## config.mk

```make
export PLATFORM = ihp-sg13g2
export DESIGN_NAME = ram_1w_1ra_write_scheduler
export DESIGN_NICKNAME = d
export VERILOG_FILES = /design/src/rtl/ram_ctrl_pkg.sv /design/src/rtl/rr_arbiter_2.sv /design/src/rtl/ram_1w_1ra_write_scheduler.sv
export SDC_FILE = /design/constraint.sdc
export NUM_CORES = 1
export LEC_CHECK = 0
export ABC_AREA = 1
export BUFFER_PORTS_ARGS = -buffer_cell sg13g2_buf_1
export CAP_MARGIN = 5
export CORE_AREA = 24 24 101 141
export DETAILED_ROUTE_END_ITERATION = 7
export DIE_AREA = 0 0 125 165
export PLACE_DENSITY = 0.86
export RECOVER_POWER = 50
export SLEW_MARGIN = 10
export SYNTH_ARGS = -nofsm -noshare
export SYNTH_HDL_FRONTEND = slang
export SYNTH_SLANG_ARGS = --single-unit
```

## constraint.sdc

```tcl
create_clock -name clk -period 2.4 [get_ports clk]
set_clock_uncertainty 0.2 [all_clocks]
set_input_delay 0.36 -clock clk [delete_from_list [all_inputs] [get_ports clk]]
set_output_delay 0.36 -clock clk [all_outputs]
set_load 0.05 [all_outputs]
```

## src/rtl/ram_ctrl_pkg.sv

```systemverilog
// rtl/ram_ctrl_pkg.sv - shared state and port-index definitions for the RAM write scheduler
package ram_ctrl_pkg;

  typedef enum logic {
    ST_CLEAR = 1'b0,
    ST_RUN   = 1'b1
  } state_e;

  localparam int PORT_A = 0;
  localparam int PORT_B = 1;

endpackage

```

## src/rtl/rr_arbiter_2.sv

```systemverilog
// rtl/rr_arbiter_2.sv - two-way round-robin grant with next last-served computation
module rr_arbiter_2
  import ram_ctrl_pkg::*;
(
  input  logic [1:0] req,
  input  logic       advance,
  input  logic       last_served,
  output logic [1:0] grant,
  output logic       last_served_next
);

  always_comb begin
    grant = req;
    // On contention favour whichever port did not win the previous transfer
    if (req == 2'b11) begin
      grant = 2'b00;
      if (last_served) grant[PORT_A] = 1'b1;
      else             grant[PORT_B] = 1'b1;
    end
  end

  always_comb begin
    last_served_next = last_served;
    if (advance) last_served_next = grant[PORT_B];
  end

endmodule

```

## src/rtl/ram_1w_1ra_write_scheduler.sv

```systemverilog
// rtl/ram_1w_1ra_write_scheduler.sv - clears the RAM then arbitrates two write requesters onto one write port
module ram_1w_1ra_write_scheduler
  import ram_ctrl_pkg::*;
#(
  parameter int                   wordCount    = 16,
  parameter int                   wordWidth    = 32,
  parameter int                   addressWidth = 4,
  parameter logic [wordWidth-1:0] initValue    = '0
) (
  input  logic                    clk,
  input  logic                    resetn,
  input  logic                    a_valid,
  output logic                    a_ready,
  input  logic [addressWidth-1:0] a_addr,
  input  logic [wordWidth-1:0]    a_data,
  input  logic                    b_valid,
  output logic                    b_ready,
  input  logic [addressWidth-1:0] b_addr,
  input  logic [wordWidth-1:0]    b_data,
  input  logic                    flush_req,
  output logic                    busy,
  output logic                    clear_done,
  output logic                    ram_wr_en,
  output logic [addressWidth-1:0] ram_wr_addr,
  output logic [wordWidth-1:0]    ram_wr_data
);

  localparam logic [addressWidth-1:0] LAST_ADDR = addressWidth'(wordCount - 1);

  state_e                  state_q, state_d;
  logic [addressWidth-1:0] clear_ptr_q, clear_ptr_d;
  logic                    last_q, last_d;
  logic                    wr_en_q, wr_en_d;
  logic [addressWidth-1:0] wr_addr_q, wr_addr_d;
  logic [wordWidth-1:0]    wr_data_q, wr_data_d;
  logic                    clear_done_q, clear_done_d;

  logic [1:0] grant;
  logic       accept_a, accept_b;
  logic       running;

  assign running  = (state_q == ST_RUN) && !flush_req;
  assign a_ready  = running && grant[PORT_A];
  assign b_ready  = running && grant[PORT_B];
  assign accept_a = a_ready && a_valid;
  assign accept_b = b_ready && b_valid;

  rr_arbiter_2 u_arb (
    .req              ({b_valid, a_valid}),
    .advance          (accept_a || accept_b),
    .last_served      (last_q),
    .grant            (grant),
    .last_served_next (last_d)
  );

  always_comb begin
    state_d      = state_q;
    clear_ptr_d  = clear_ptr_q;
    wr_en_d      = 1'b0;
    wr_addr_d    = wr_addr_q;
    wr_data_d    = wr_data_q;
    clear_done_d = 1'b0;
    case (state_q)
      ST_CLEAR: begin
        wr_en_d   = 1'b1;
        wr_addr_d = clear_ptr_q;
        wr_data_d = initValue;
        if (clear_ptr_q == LAST_ADDR) begin
          clear_ptr_d  = '0;
          state_d      = ST_RUN;
          clear_done_d = 1'b1;
        end else begin
          clear_ptr_d = clear_ptr_q + 1'b1;
        end
      end
      ST_RUN: begin
        if (flush_req) begin
          state_d = ST_CLEAR;
        end else if (accept_a) begin
          wr_en_d   = 1'b1;
          wr_addr_d = a_addr;
          wr_data_d = a_data;
        end else if (accept_b) begin
          wr_en_d   = 1'b1;
          wr_addr_d = b_addr;
          wr_data_d = b_data;
        end
      end
      default: state_d = ST_CLEAR;
    endcase
  end

  always_ff @(posedge clk or negedge resetn) begin
    if (!resetn) begin
      state_q      <= ST_CLEAR;
      clear_ptr_q  <= '0;
      last_q       <= 1'b1;
      wr_en_q      <= 1'b0;
      wr_addr_q    <= '0;
      wr_data_q    <= '0;
      clear_done_q <= 1'b0;
    end else begin
      state_q      <= state_d;
      clear_ptr_q  <= clear_ptr_d;
      last_q       <= last_d;
      wr_en_q      <= wr_en_d;
      wr_addr_q    <= wr_addr_d;
      wr_data_q    <= wr_data_d;
      clear_done_q <= clear_done_d;
    end
  end

  assign busy        = (state_q == ST_CLEAR);
  assign clear_done  = clear_done_q;
  assign ram_wr_en   = wr_en_q;
  assign ram_wr_addr = wr_addr_q;
  assign ram_wr_data = wr_data_q;

endmodule

```

## ihp-sg13g2_excerpts/config.mk

```make
# Excerpt of ihp-sg13g2/config.mk
# The design's config.mk overrides what is set with ?=.
export DONT_USE_CELLS += \
sg13g2_lgcp_1 \
sg13g2_sighold \
sg13g2_slgcp_1 \
sg13g2_dfrbp_2
export IO_PLACER_V ?= Metal2
export IO_PLACER_H ?= Metal3
export CORE_MARGIN ?= 17.5
export PLACE_DENSITY ?= 0.65
export MIN_ROUTING_LAYER    ?= Metal2
export MAX_ROUTING_LAYER    ?= Metal5
```

## ihp-sg13g2_excerpts/tech.lef

```lef
# Excerpt of ihp-sg13g2/lef/sg13g2_tech.lef
LAYER Metal1
  TYPE ROUTING ;
  DIRECTION HORIZONTAL ;
  PITCH 0.42 ;
  WIDTH 0.16 ;
END Metal1
LAYER Metal2
  TYPE ROUTING ;
  DIRECTION VERTICAL ;
  PITCH 0.48 ;
  WIDTH 0.20 ;
END Metal2
LAYER Metal3
  TYPE ROUTING ;
  DIRECTION HORIZONTAL ;
  PITCH 0.42 ;
  WIDTH 0.20 ;
END Metal3
LAYER Metal4
  TYPE ROUTING ;
  DIRECTION VERTICAL ;
  PITCH 0.48 ;
  WIDTH 0.20 ;
END Metal4
LAYER Metal5
  TYPE ROUTING ;
  DIRECTION HORIZONTAL ;
  PITCH 0.42 ;
  WIDTH 0.20 ;
END Metal5
# Excerpt of ihp-sg13g2/lef/sg13g2_stdcell.lef
SITE CoreSite
  CLASS CORE ;
  SIZE 0.48 BY 3.78 ;
END CoreSite
```

## ihp-sg13g2_excerpts/setRC.tcl

```tcl
# Excerpt of ihp-sg13g2/setRC.tcl
# kohm/um and pF/um, for estimates until the routed wires are extracted.
set_layer_rc -layer Metal2 -resistance 2.53519E-03 -capacitance 1.69121E-04
set_layer_rc -layer Metal3 -resistance 1.54329E-03 -capacitance 1.82832E-04
set_layer_rc -layer Metal4 -resistance 6.31424E-04 -capacitance 1.66454E-04
set_layer_rc -layer Metal5 -resistance 6.84051E-04 -capacitance 8.57431E-05
set_wire_rc -signal -resistance 2.07259E-03 -capacitance 1.73072E-04
set_wire_rc -clock -resistance 2.48603E-03 -capacitance 1.44812E-04
```

## ihp-sg13g2_excerpts/cells.lib

```liberty
/* Excerpt of the cell library that the flow read, with its values unchanged. It holds, for a
   selection of cell families, the type with the most instances after synthesis. Some cells of the
   worst setup path after layout are included. Delay tables are given for some arcs of that path,
   cut to the rows and columns near its slews and loads. Further tables are examples, with their
   first few index points only. Other cells, attributes and tables are omitted. */
/* ihp-sg13g2/lib/sg13g2_stdcell_typ_1p20V_25C.lib */
library (sg13g2_stdcell_typ_1p20V_25C) {
  delay_model : table_lookup;
  capacitive_load_unit (1,pf);
  leakage_power_unit : "1pW";
  time_unit : "1ns";
  voltage_unit : "1V";
  nom_temperature : 25;
  nom_voltage : 1.2;
  operating_conditions (sg13g2_stdcell_typ_1p20V_25C) {
    process : 1;
    temperature : 25;
    voltage : 1.2;
  }
  lu_table_template (TIMING_DELAY_7x7ds1) {
    variable_1 : input_net_transition;
    variable_2 : total_output_net_capacitance;
  }
  power_lut_template (passive_POWER_7x1ds1) {
    variable_1 : input_transition_time;
  }
  cell (sg13g2_buf_1) {
    area : 7.2576;
    pin (X) {
      direction : "output";
      function : "A";
      timing () {
        related_pin : "A";
        timing_sense : positive_unate;
        timing_type : combinational;
        cell_rise (TIMING_DELAY_7x7ds1) {
          index_1 ("0.0186, 0.0966");
          index_2 ("0.0234, 0.039, 0.0648, 0.108");
          values ( \
            "0.115315, 0.158891, 0.230819, 0.350969", \
            "0.149228, 0.192875, 0.26469, 0.385024" \
          );
        }
      }
    }
    pin (A) {
      direction : "input";
      capacitance : 0.00226339;
    }
  }
  cell (sg13g2_dfrbpq_1) {
    area : 48.9888;
    cell_leakage_power : 510.516;
    pin (Q) {
      direction : "output";
      function : "IQ";
      timing () {
        related_pin : "CLK";
        timing_sense : non_unate;
        timing_type : rising_edge;
        cell_rise (TIMING_DELAY_7x7ds1) {
          index_1 ("0.0186, 0.0966");
          index_2 ("0.039, 0.0648");
          values ( \
            "0.264872, 0.336742", \
            "0.303134, 0.374646" \
          );
        }
      }
    }
    pin (CLK) {
      direction : "input";
      capacitance : 0.00276968;
      internal_power () {
        rise_power (passive_POWER_7x1ds1) {
          index_1 ("0.0186, 0.0966, 0.174");
          values ( \
            "0.0110468, 0.0106605, 0.0106869" \
          );
        }
      }
    }
    pin (D) {
      direction : "input";
      capacitance : 0.00141962;
    }
    pin (RESET_B) {
      direction : "input";
      capacitance : 0.00508666;
    }
    ff (IQ,IQN) {
      clear : "RESET_B'";
      clocked_on : "CLK";
      next_state : "D";
    }
  }
  cell (sg13g2_inv_1) {
    area : 5.4432;
    cell_leakage_power : 63.0032;
    pin (Y) {
      direction : "output";
      function : "!(A)";
      timing () {
        related_pin : "A";
        timing_sense : negative_unate;
        timing_type : combinational;
        cell_rise (TIMING_DELAY_7x7ds1) {
          index_1 ("0.0966, 0.174, 0.3294");
          index_2 ("0.001, 0.0234");
          values ( \
            "0.0398334, 0.127379", \
            "0.0494593, 0.16103", \
            "0.06145, 0.213087" \
          );
        }
      }
    }
    pin (A) {
      direction : "input";
      capacitance : 0.00286745;
    }
  }
  cell (sg13g2_inv_4) {
    area : 10.8864;
    pin (Y) {
      direction : "output";
      function : "!(A)";
      timing () {
        related_pin : "A";
        timing_sense : negative_unate;
        timing_type : combinational;
        cell_fall (TIMING_DELAY_7x7ds1) {
          index_1 ("0.174, 0.3294");
          index_2 ("0.001, 0.0936");
          values ( \
            "0.0399339, 0.151627", \
            "0.0498548, 0.202455" \
          );
        }
      }
    }
    pin (A) {
      direction : "input";
      capacitance : 0.0112211;
    }
  }
  cell (sg13g2_nand2_1) {
    area : 7.2576;
    cell_leakage_power : 81.2456;
    pin (Y) {
      direction : "output";
      function : "!(A*B)";
      timing () {
        related_pin : "B";
        timing_sense : negative_unate;
        timing_type : combinational;
        cell_fall (TIMING_DELAY_7x7ds1) {
          index_1 ("0.0966, 0.174");
          index_2 ("0.0234, 0.039, 0.0648");
          values ( \
            "0.16506, 0.229528, 0.335047", \
            "0.196359, 0.264002, 0.370969" \
          );
        }
      }
    }
    pin (A) {
      direction : "input";
      capacitance : 0.00288593;
    }
    pin (B) {
      direction : "input";
      capacitance : 0.00297812;
    }
  }
  cell (sg13g2_nor2_1) {
    area : 7.2576;
    cell_leakage_power : 82.9235;
    pin (Y) {
      direction : "output";
      function : "!(A+B)";
    }
    pin (A) {
      direction : "input";
      capacitance : 0.00304068;
    }
    pin (B) {
      direction : "input";
      capacitance : 0.00291906;
    }
  }
  cell (sg13g2_nor2_2) {
    area : 10.8864;
    pin (Y) {
      direction : "output";
      function : "!(A+B)";
      timing () {
        related_pin : "B";
        timing_sense : negative_unate;
        timing_type : combinational;
        cell_rise (TIMING_DELAY_7x7ds1) {
          index_1 ("0.0186, 0.0966");
          index_2 ("0.001, 0.0234");
          values ( \
            "0.0310609, 0.0993172", \
            "0.0515849, 0.133242" \
          );
        }
      }
    }
    pin (A) {
      direction : "input";
      capacitance : 0.00580332;
    }
    pin (B) {
      direction : "input";
      capacitance : 0.00560432;
    }
  }
}
```

## Use of the excerpt's cells after synthesis

Instances and area:

| library cell | number | total area (um^2) |
|---|---|---|
| nand2_1 | 47 | 341.1 |
| dfrbpq_1 | 44 | 2155.5 |
| inv_1 | 10 | 54.4 |
| nor2_1 | 9 | 65.3 |
| nor2_2 | 2 | 21.8 |
| buf_1 | 2 | 14.5 |
| inv_4 | 1 | 10.9 |
| types not in the excerpt (15) | 169 | 1845.2 |
| all cells | 284 | 4508.8 |

## Cell delays on the worst setup path of the routed design

Loads are pin plus wire capacitance. Wire resistance can move a delay away from a plain table lookup.

| start of the path | value |
|---|---|
| kind | reg-to-output |
| clock arrival at the launching flip-flop | 0.2242 ns |

Arc by arc:

| library cell | arc | edge in and out | wire delay to the input (ns) | slew at the input (ns) | output load (pF) | arc delay (ns) | arrival at the output (ns) |
|---|---|---|---|---|---|---|---|
| dfrbpq_1 | CLK to Q | rise to rise | 0.0000 | 0.0417 | 0.0504 | 0.3071 | 0.5313 |
| inv_4 | A to Y | rise to fall | 0.0011 | 0.2086 | 0.0351 | 0.0865 | 0.6189 |
| nor2_2 | B to Y | fall to rise | 0.0001 | 0.0640 | 0.0209 | 0.1103 | 0.7293 |
| nand2_1 | B to Y | rise to fall | 0.0002 | 0.1059 | 0.0350 | 0.2169 | 0.9465 |
| inv_1 | A to Y | fall to rise | 0.0002 | 0.2064 | 0.0090 | 0.0949 | 1.0416 |
| buf_1 | A to X | rise to rise | 0.0001 | 0.0756 | 0.0549 | 0.2272 | 1.2689 |

| at the end point | value |
|---|---|
| arrival time | 1.2700 ns |
| required time | 1.8400 ns |
| slack | 0.5700 ns |

==> summary by stage <==
Outcome
The flow ran to the end, and the final reports show no timing, DRC or antenna violations.

Timing
Once routing completed, OpenROAD measured the worst setup slack at 0.570 ns. The count of endpoints failing hold in the final timing report was 0. The worst path needs 1.83 ns of the cycle, external delays included.

Setup violations remaining at the end of the flow were counted as 0. For the pin with the worst max-slew slack, the measured transition is between 0.2 and 0.3 ns. The worst slew margin relative to its limit is 0.898. In the final timing run, aggregate negative setup slack is 0 ns.

The number of max-fanout violations in the final report is 0. Setup repair after global routing left no endpoint under its margin. Timing would allow up to 546 MHz. The portion of the clock cycle consumed by the worst path in the final layout is 0.763. The number of max-slew violations in the final report was 0.

Drt
The Metal2 wire length is approximately 6900 um. The final wirelength is 11500 um. The wire length on Metal3 is between 4000 and 5000 um. The via density per instance is about 5.4. For this run, design rule violations remaining after detail routing come to 0. After detailed routing, the average wire length per cell comes to approximately 27 um.

The starting DRC count in detailed routing is ~180. Detailed routing inserted a total of between 2000 and 2500 vias. The count of antenna-violating nets left after detailed routing is 0. The first-pass iteration count of the detailed router is 4.

The routed wire length on Metal4 is 411 um.

Setup path
The arrival time of the worst setup path is between 1 and 1.5 ns. Of all nets on the critical path, the largest fanout is 8. The kind of cell with the highest combined delay on the critical path is buffers and inverters. The data required time at the worst endpoint is roughly 1.8 ns.

Together, buffers and inverters on the worst path number 3. The number of gates on the worst path with buffers counted is 5. The classification of the worst setup path is reg -> out. For this run, the slowest stage of the critical path takes around 0.31 ns. The worst setup path is launched from a flip-flop. The critical path ends at a_ready. The worst setup path is captured at an output port. The slowest stage cell on the critical path is sg13g2_dfrbpq_1. The register-to-register path setup slack is 0.77 ns. The logic depth of the worst register-to-register path is 8. The critical path launch point is state_q$_DFF_PN0_. Traced cell by cell, the critical path runs through inv_4 -> nor2_2 -> nand2_1 -> inv_1 -> buf_1. The endpoint of the worst register-to-register path is ram_wr_data[24]$_DFFE_PN0P_.

The startpoint of the worst-slack reg-to-reg timing path is state_q$_DFF_PN0_.

Power
The worst voltage drop across the vdd grid is 3830 uV. Cell internal power was estimated by the tool at approximately 1600 uW. The share of total power dissipated in sequential elements is 0.553. The switching share of power is 0.328.

For this design the total switching power over the nets is approximately 770 uW. The share of total power dissipated in combinational logic is 0.315. The analysis attributes to cell leakage a power of roughly 0.22 uW. The share of total power dissipated in the clock network is 0.132.

The cell area power density is 429 mW/mm^2.

Worst hold path
The worst hold-check path type is reg -> reg. The worst min-delay path startpoint is ram_wr_data[12]$_DFFE_PN0P_.

Logic synthesis
The largest area contributor in the synthesized netlist is sg13g2_dfrbpq_1. The proportion of netlist area held by the largest area contributor is 0.478. By area the synthesized netlist is led by sg13g2_dfrbpq_1, sg13g2_nand3b_1, sg13g2_nand3_1.

The register area share after synthesis is 0.478. After synthesis the cells add up to around 0.0045 mm^2. The count of mapped cells out of synthesis is between 200 and 300. Counting flops and latches in the post-synthesis netlist gives 44. The most used flip-flop cell after synthesis is sg13g2_dfrbpq_1. The number of nets in the synthesized netlist is 361. The average instance area after synthesis is 15.9 um^2. For this run, the number of Yosys warnings is 1. The post-synthesis cell type count is 22.

Placement
Before CTS, the worst setup slack after placement is approximately 0.67 ns. In this run the tool buffered the top-level ports with approximately 120 buffer cells. The detailed placer's ending HPWL is between 9000 and 10000 um. Routability-driven placement finished with a final weighted congestion of roughly 0.55.

Clock network
The count of hold-fix buffers inserted at cts is 0. The tree built by TritonCTS fans out to 44 sinks. The number of instances resized during post-cts repair is 0. The number of levels in the clock H-tree is 3. For the worst-skew pair, the clock arrives at the later sink with an insertion delay of between 0.2 and 0.25 ns.

The number of CTS-inserted buffers is 9. The clock-pin transition on the worst setup and hold timing paths is approximately 0.050 ns. The clock passes through at most 2 buffers. The total setup buffers inserted after CTS is 0.

Clock tree synthesis selected as its root buffer the cell sg13g2_buf_4. The CTS tree is built.

Global routing
The global route total overflow is 0. The global-route wire length before repair is between 15000 and 20000 um. Across every metal layer, demand over resource in global routing totals 0.0762. The via count of the first global-routing pass is about 2300.

The initial antenna violation count was 0. The pin count of the biggest net entering global routing is 9.

Die
Measured along the y axis, the die boundary spans 165 um. The number of core rows is 30. The total die area is 0.0206 mm^2. In this run the count of I/O pins placed on the die edge is 118. The core region is approximately 0.0087 mm^2. The initial cell density of the core is 0.518.

The x dimension of the die is 125 um. The number of well taps is 0.

Cells and area
The layout-stage area growth over the synthesis result is 21.3%. The antenna diode count is 0. The commonest non-fill, non-tap cell in the layout is sg13g2_buf_1. The library cells used most frequently in the layout, excluding fill and tap cells, are sg13g2_buf_1, sg13g2_nand2_1, sg13g2_dfrbpq_1.

At the end of the flow, the number of nets in the layout was roughly 500. The share of cells above drive strength 1 is 0.105.

Flow run
The tool flagged a number of max-cap violations equal to 0.
[cells in the mapped netlist (2+ instances only)]
master / number
sg13g2_inv_1: 10
sg13g2_nand2_1: 47
sg13g2_xnor2_1: 3
sg13g2_nand3_1: 38
sg13g2_a21oi_1: 5
sg13g2_nand3b_1: 33
sg13g2_nor2_2: 2
sg13g2_dfrbpq_1: 44
sg13g2_o21ai_1: 2
sg13g2_nand2_2: 31
sg13g2_buf_2: 8
sg13g2_buf_4: 2
sg13g2_buf_8: 7
sg13g2_buf_1: 2
sg13g2_nor2_1: 9
sg13g2_nand2b_1: 35
[final cells by class]
class,instances,area (um^2)
Clock buffer,9,131
Timing Repair Buffer,150,1090
Clock inverter,4,21.8
Multi-Input combinational cell,209,2000
Inverter,12,72.6
Fill cell,494,3240
Sequential cell,44,2160
[per-stage QoR]
step | std cells | area [um^2] | total power (uW) | hold WS (ns) | utilization
floorplan | 284 | 4510 | 1900 | 0.0663 | -
global placement | 415 | 5320 | 2030 | 0.0787 | 0.610
detailed placement | 415 | 5320 | 2050 | 0.0819 | 0.610
CTS | 428 | 5470 | 2360 | 0.0936 | 0.628
global route | 428 | 5470 | 2450 | 0.111 | 0.628
finish | 428 | 5470 | 2350 | 0.0924 | 0.628
[sequential cells by signal, indices dropped and copies added (netlist names)]
signal	count
ram_wr_data	32
clear_ptr_q	4
ram_wr_addr	4
clear_done	1
last_q	1
ram_wr_en	1
state_q	1
[how the worst min path moves through the flow]
stage,cells past startpoint,slack [ns],end
after floorplan,2,0.07,clear_ptr_q[1]$_DFFE_PN0N_
after global placement,2,0.08,ram_wr_data[11]$_DFFE_PN0P_
after detailed placement,2,0.08,ram_wr_data[18]$_DFFE_PN0P_
after CTS,2,0.09,ram_wr_data[18]$_DFFE_PN0P_
after global routing,2,0.11,ram_wr_data[18]$_DFFE_PN0P_
final,2,0.09,ram_wr_data[12]$_DFFE_PN0P_
[layer usage]
metal / part of all wire / track usage
Metal5: 0 / 0
Metal4: 0.036 / 0
Metal3: 0.36 / 0.0934
Metal2: 0.60 / 0.230
[cell families (layout without fill, tap and decap cells)]
logic type / after synthesis / count (layout) / share of synthesized area
simple gates: 197 / 197 / 0.414
flops: 44 / 44 / 0.478
buf+inv: 31 / 175 / 0.0785
compound gates: 9 / 9 / 0.0201
xor+xnor: 3 / 3 / 0.00966
[worst min-delay path, delay by kind of cell (launching register included)]
family	cells	cell delay, ns
flip-flops	1	0.19
AND/OR/NAND/NOR	2	0.07
[power by group through the flow]
stage,sequential (uW),combinational (uW),clock [uW]
final,1300,738,310
after global routing,1310,803,340
after CTS,1300,744,313
after detailed placement,1310,742,0
after global placement,1300,729,0
after floorplan,1470,429,0
(Power assumes the default switching activity.)
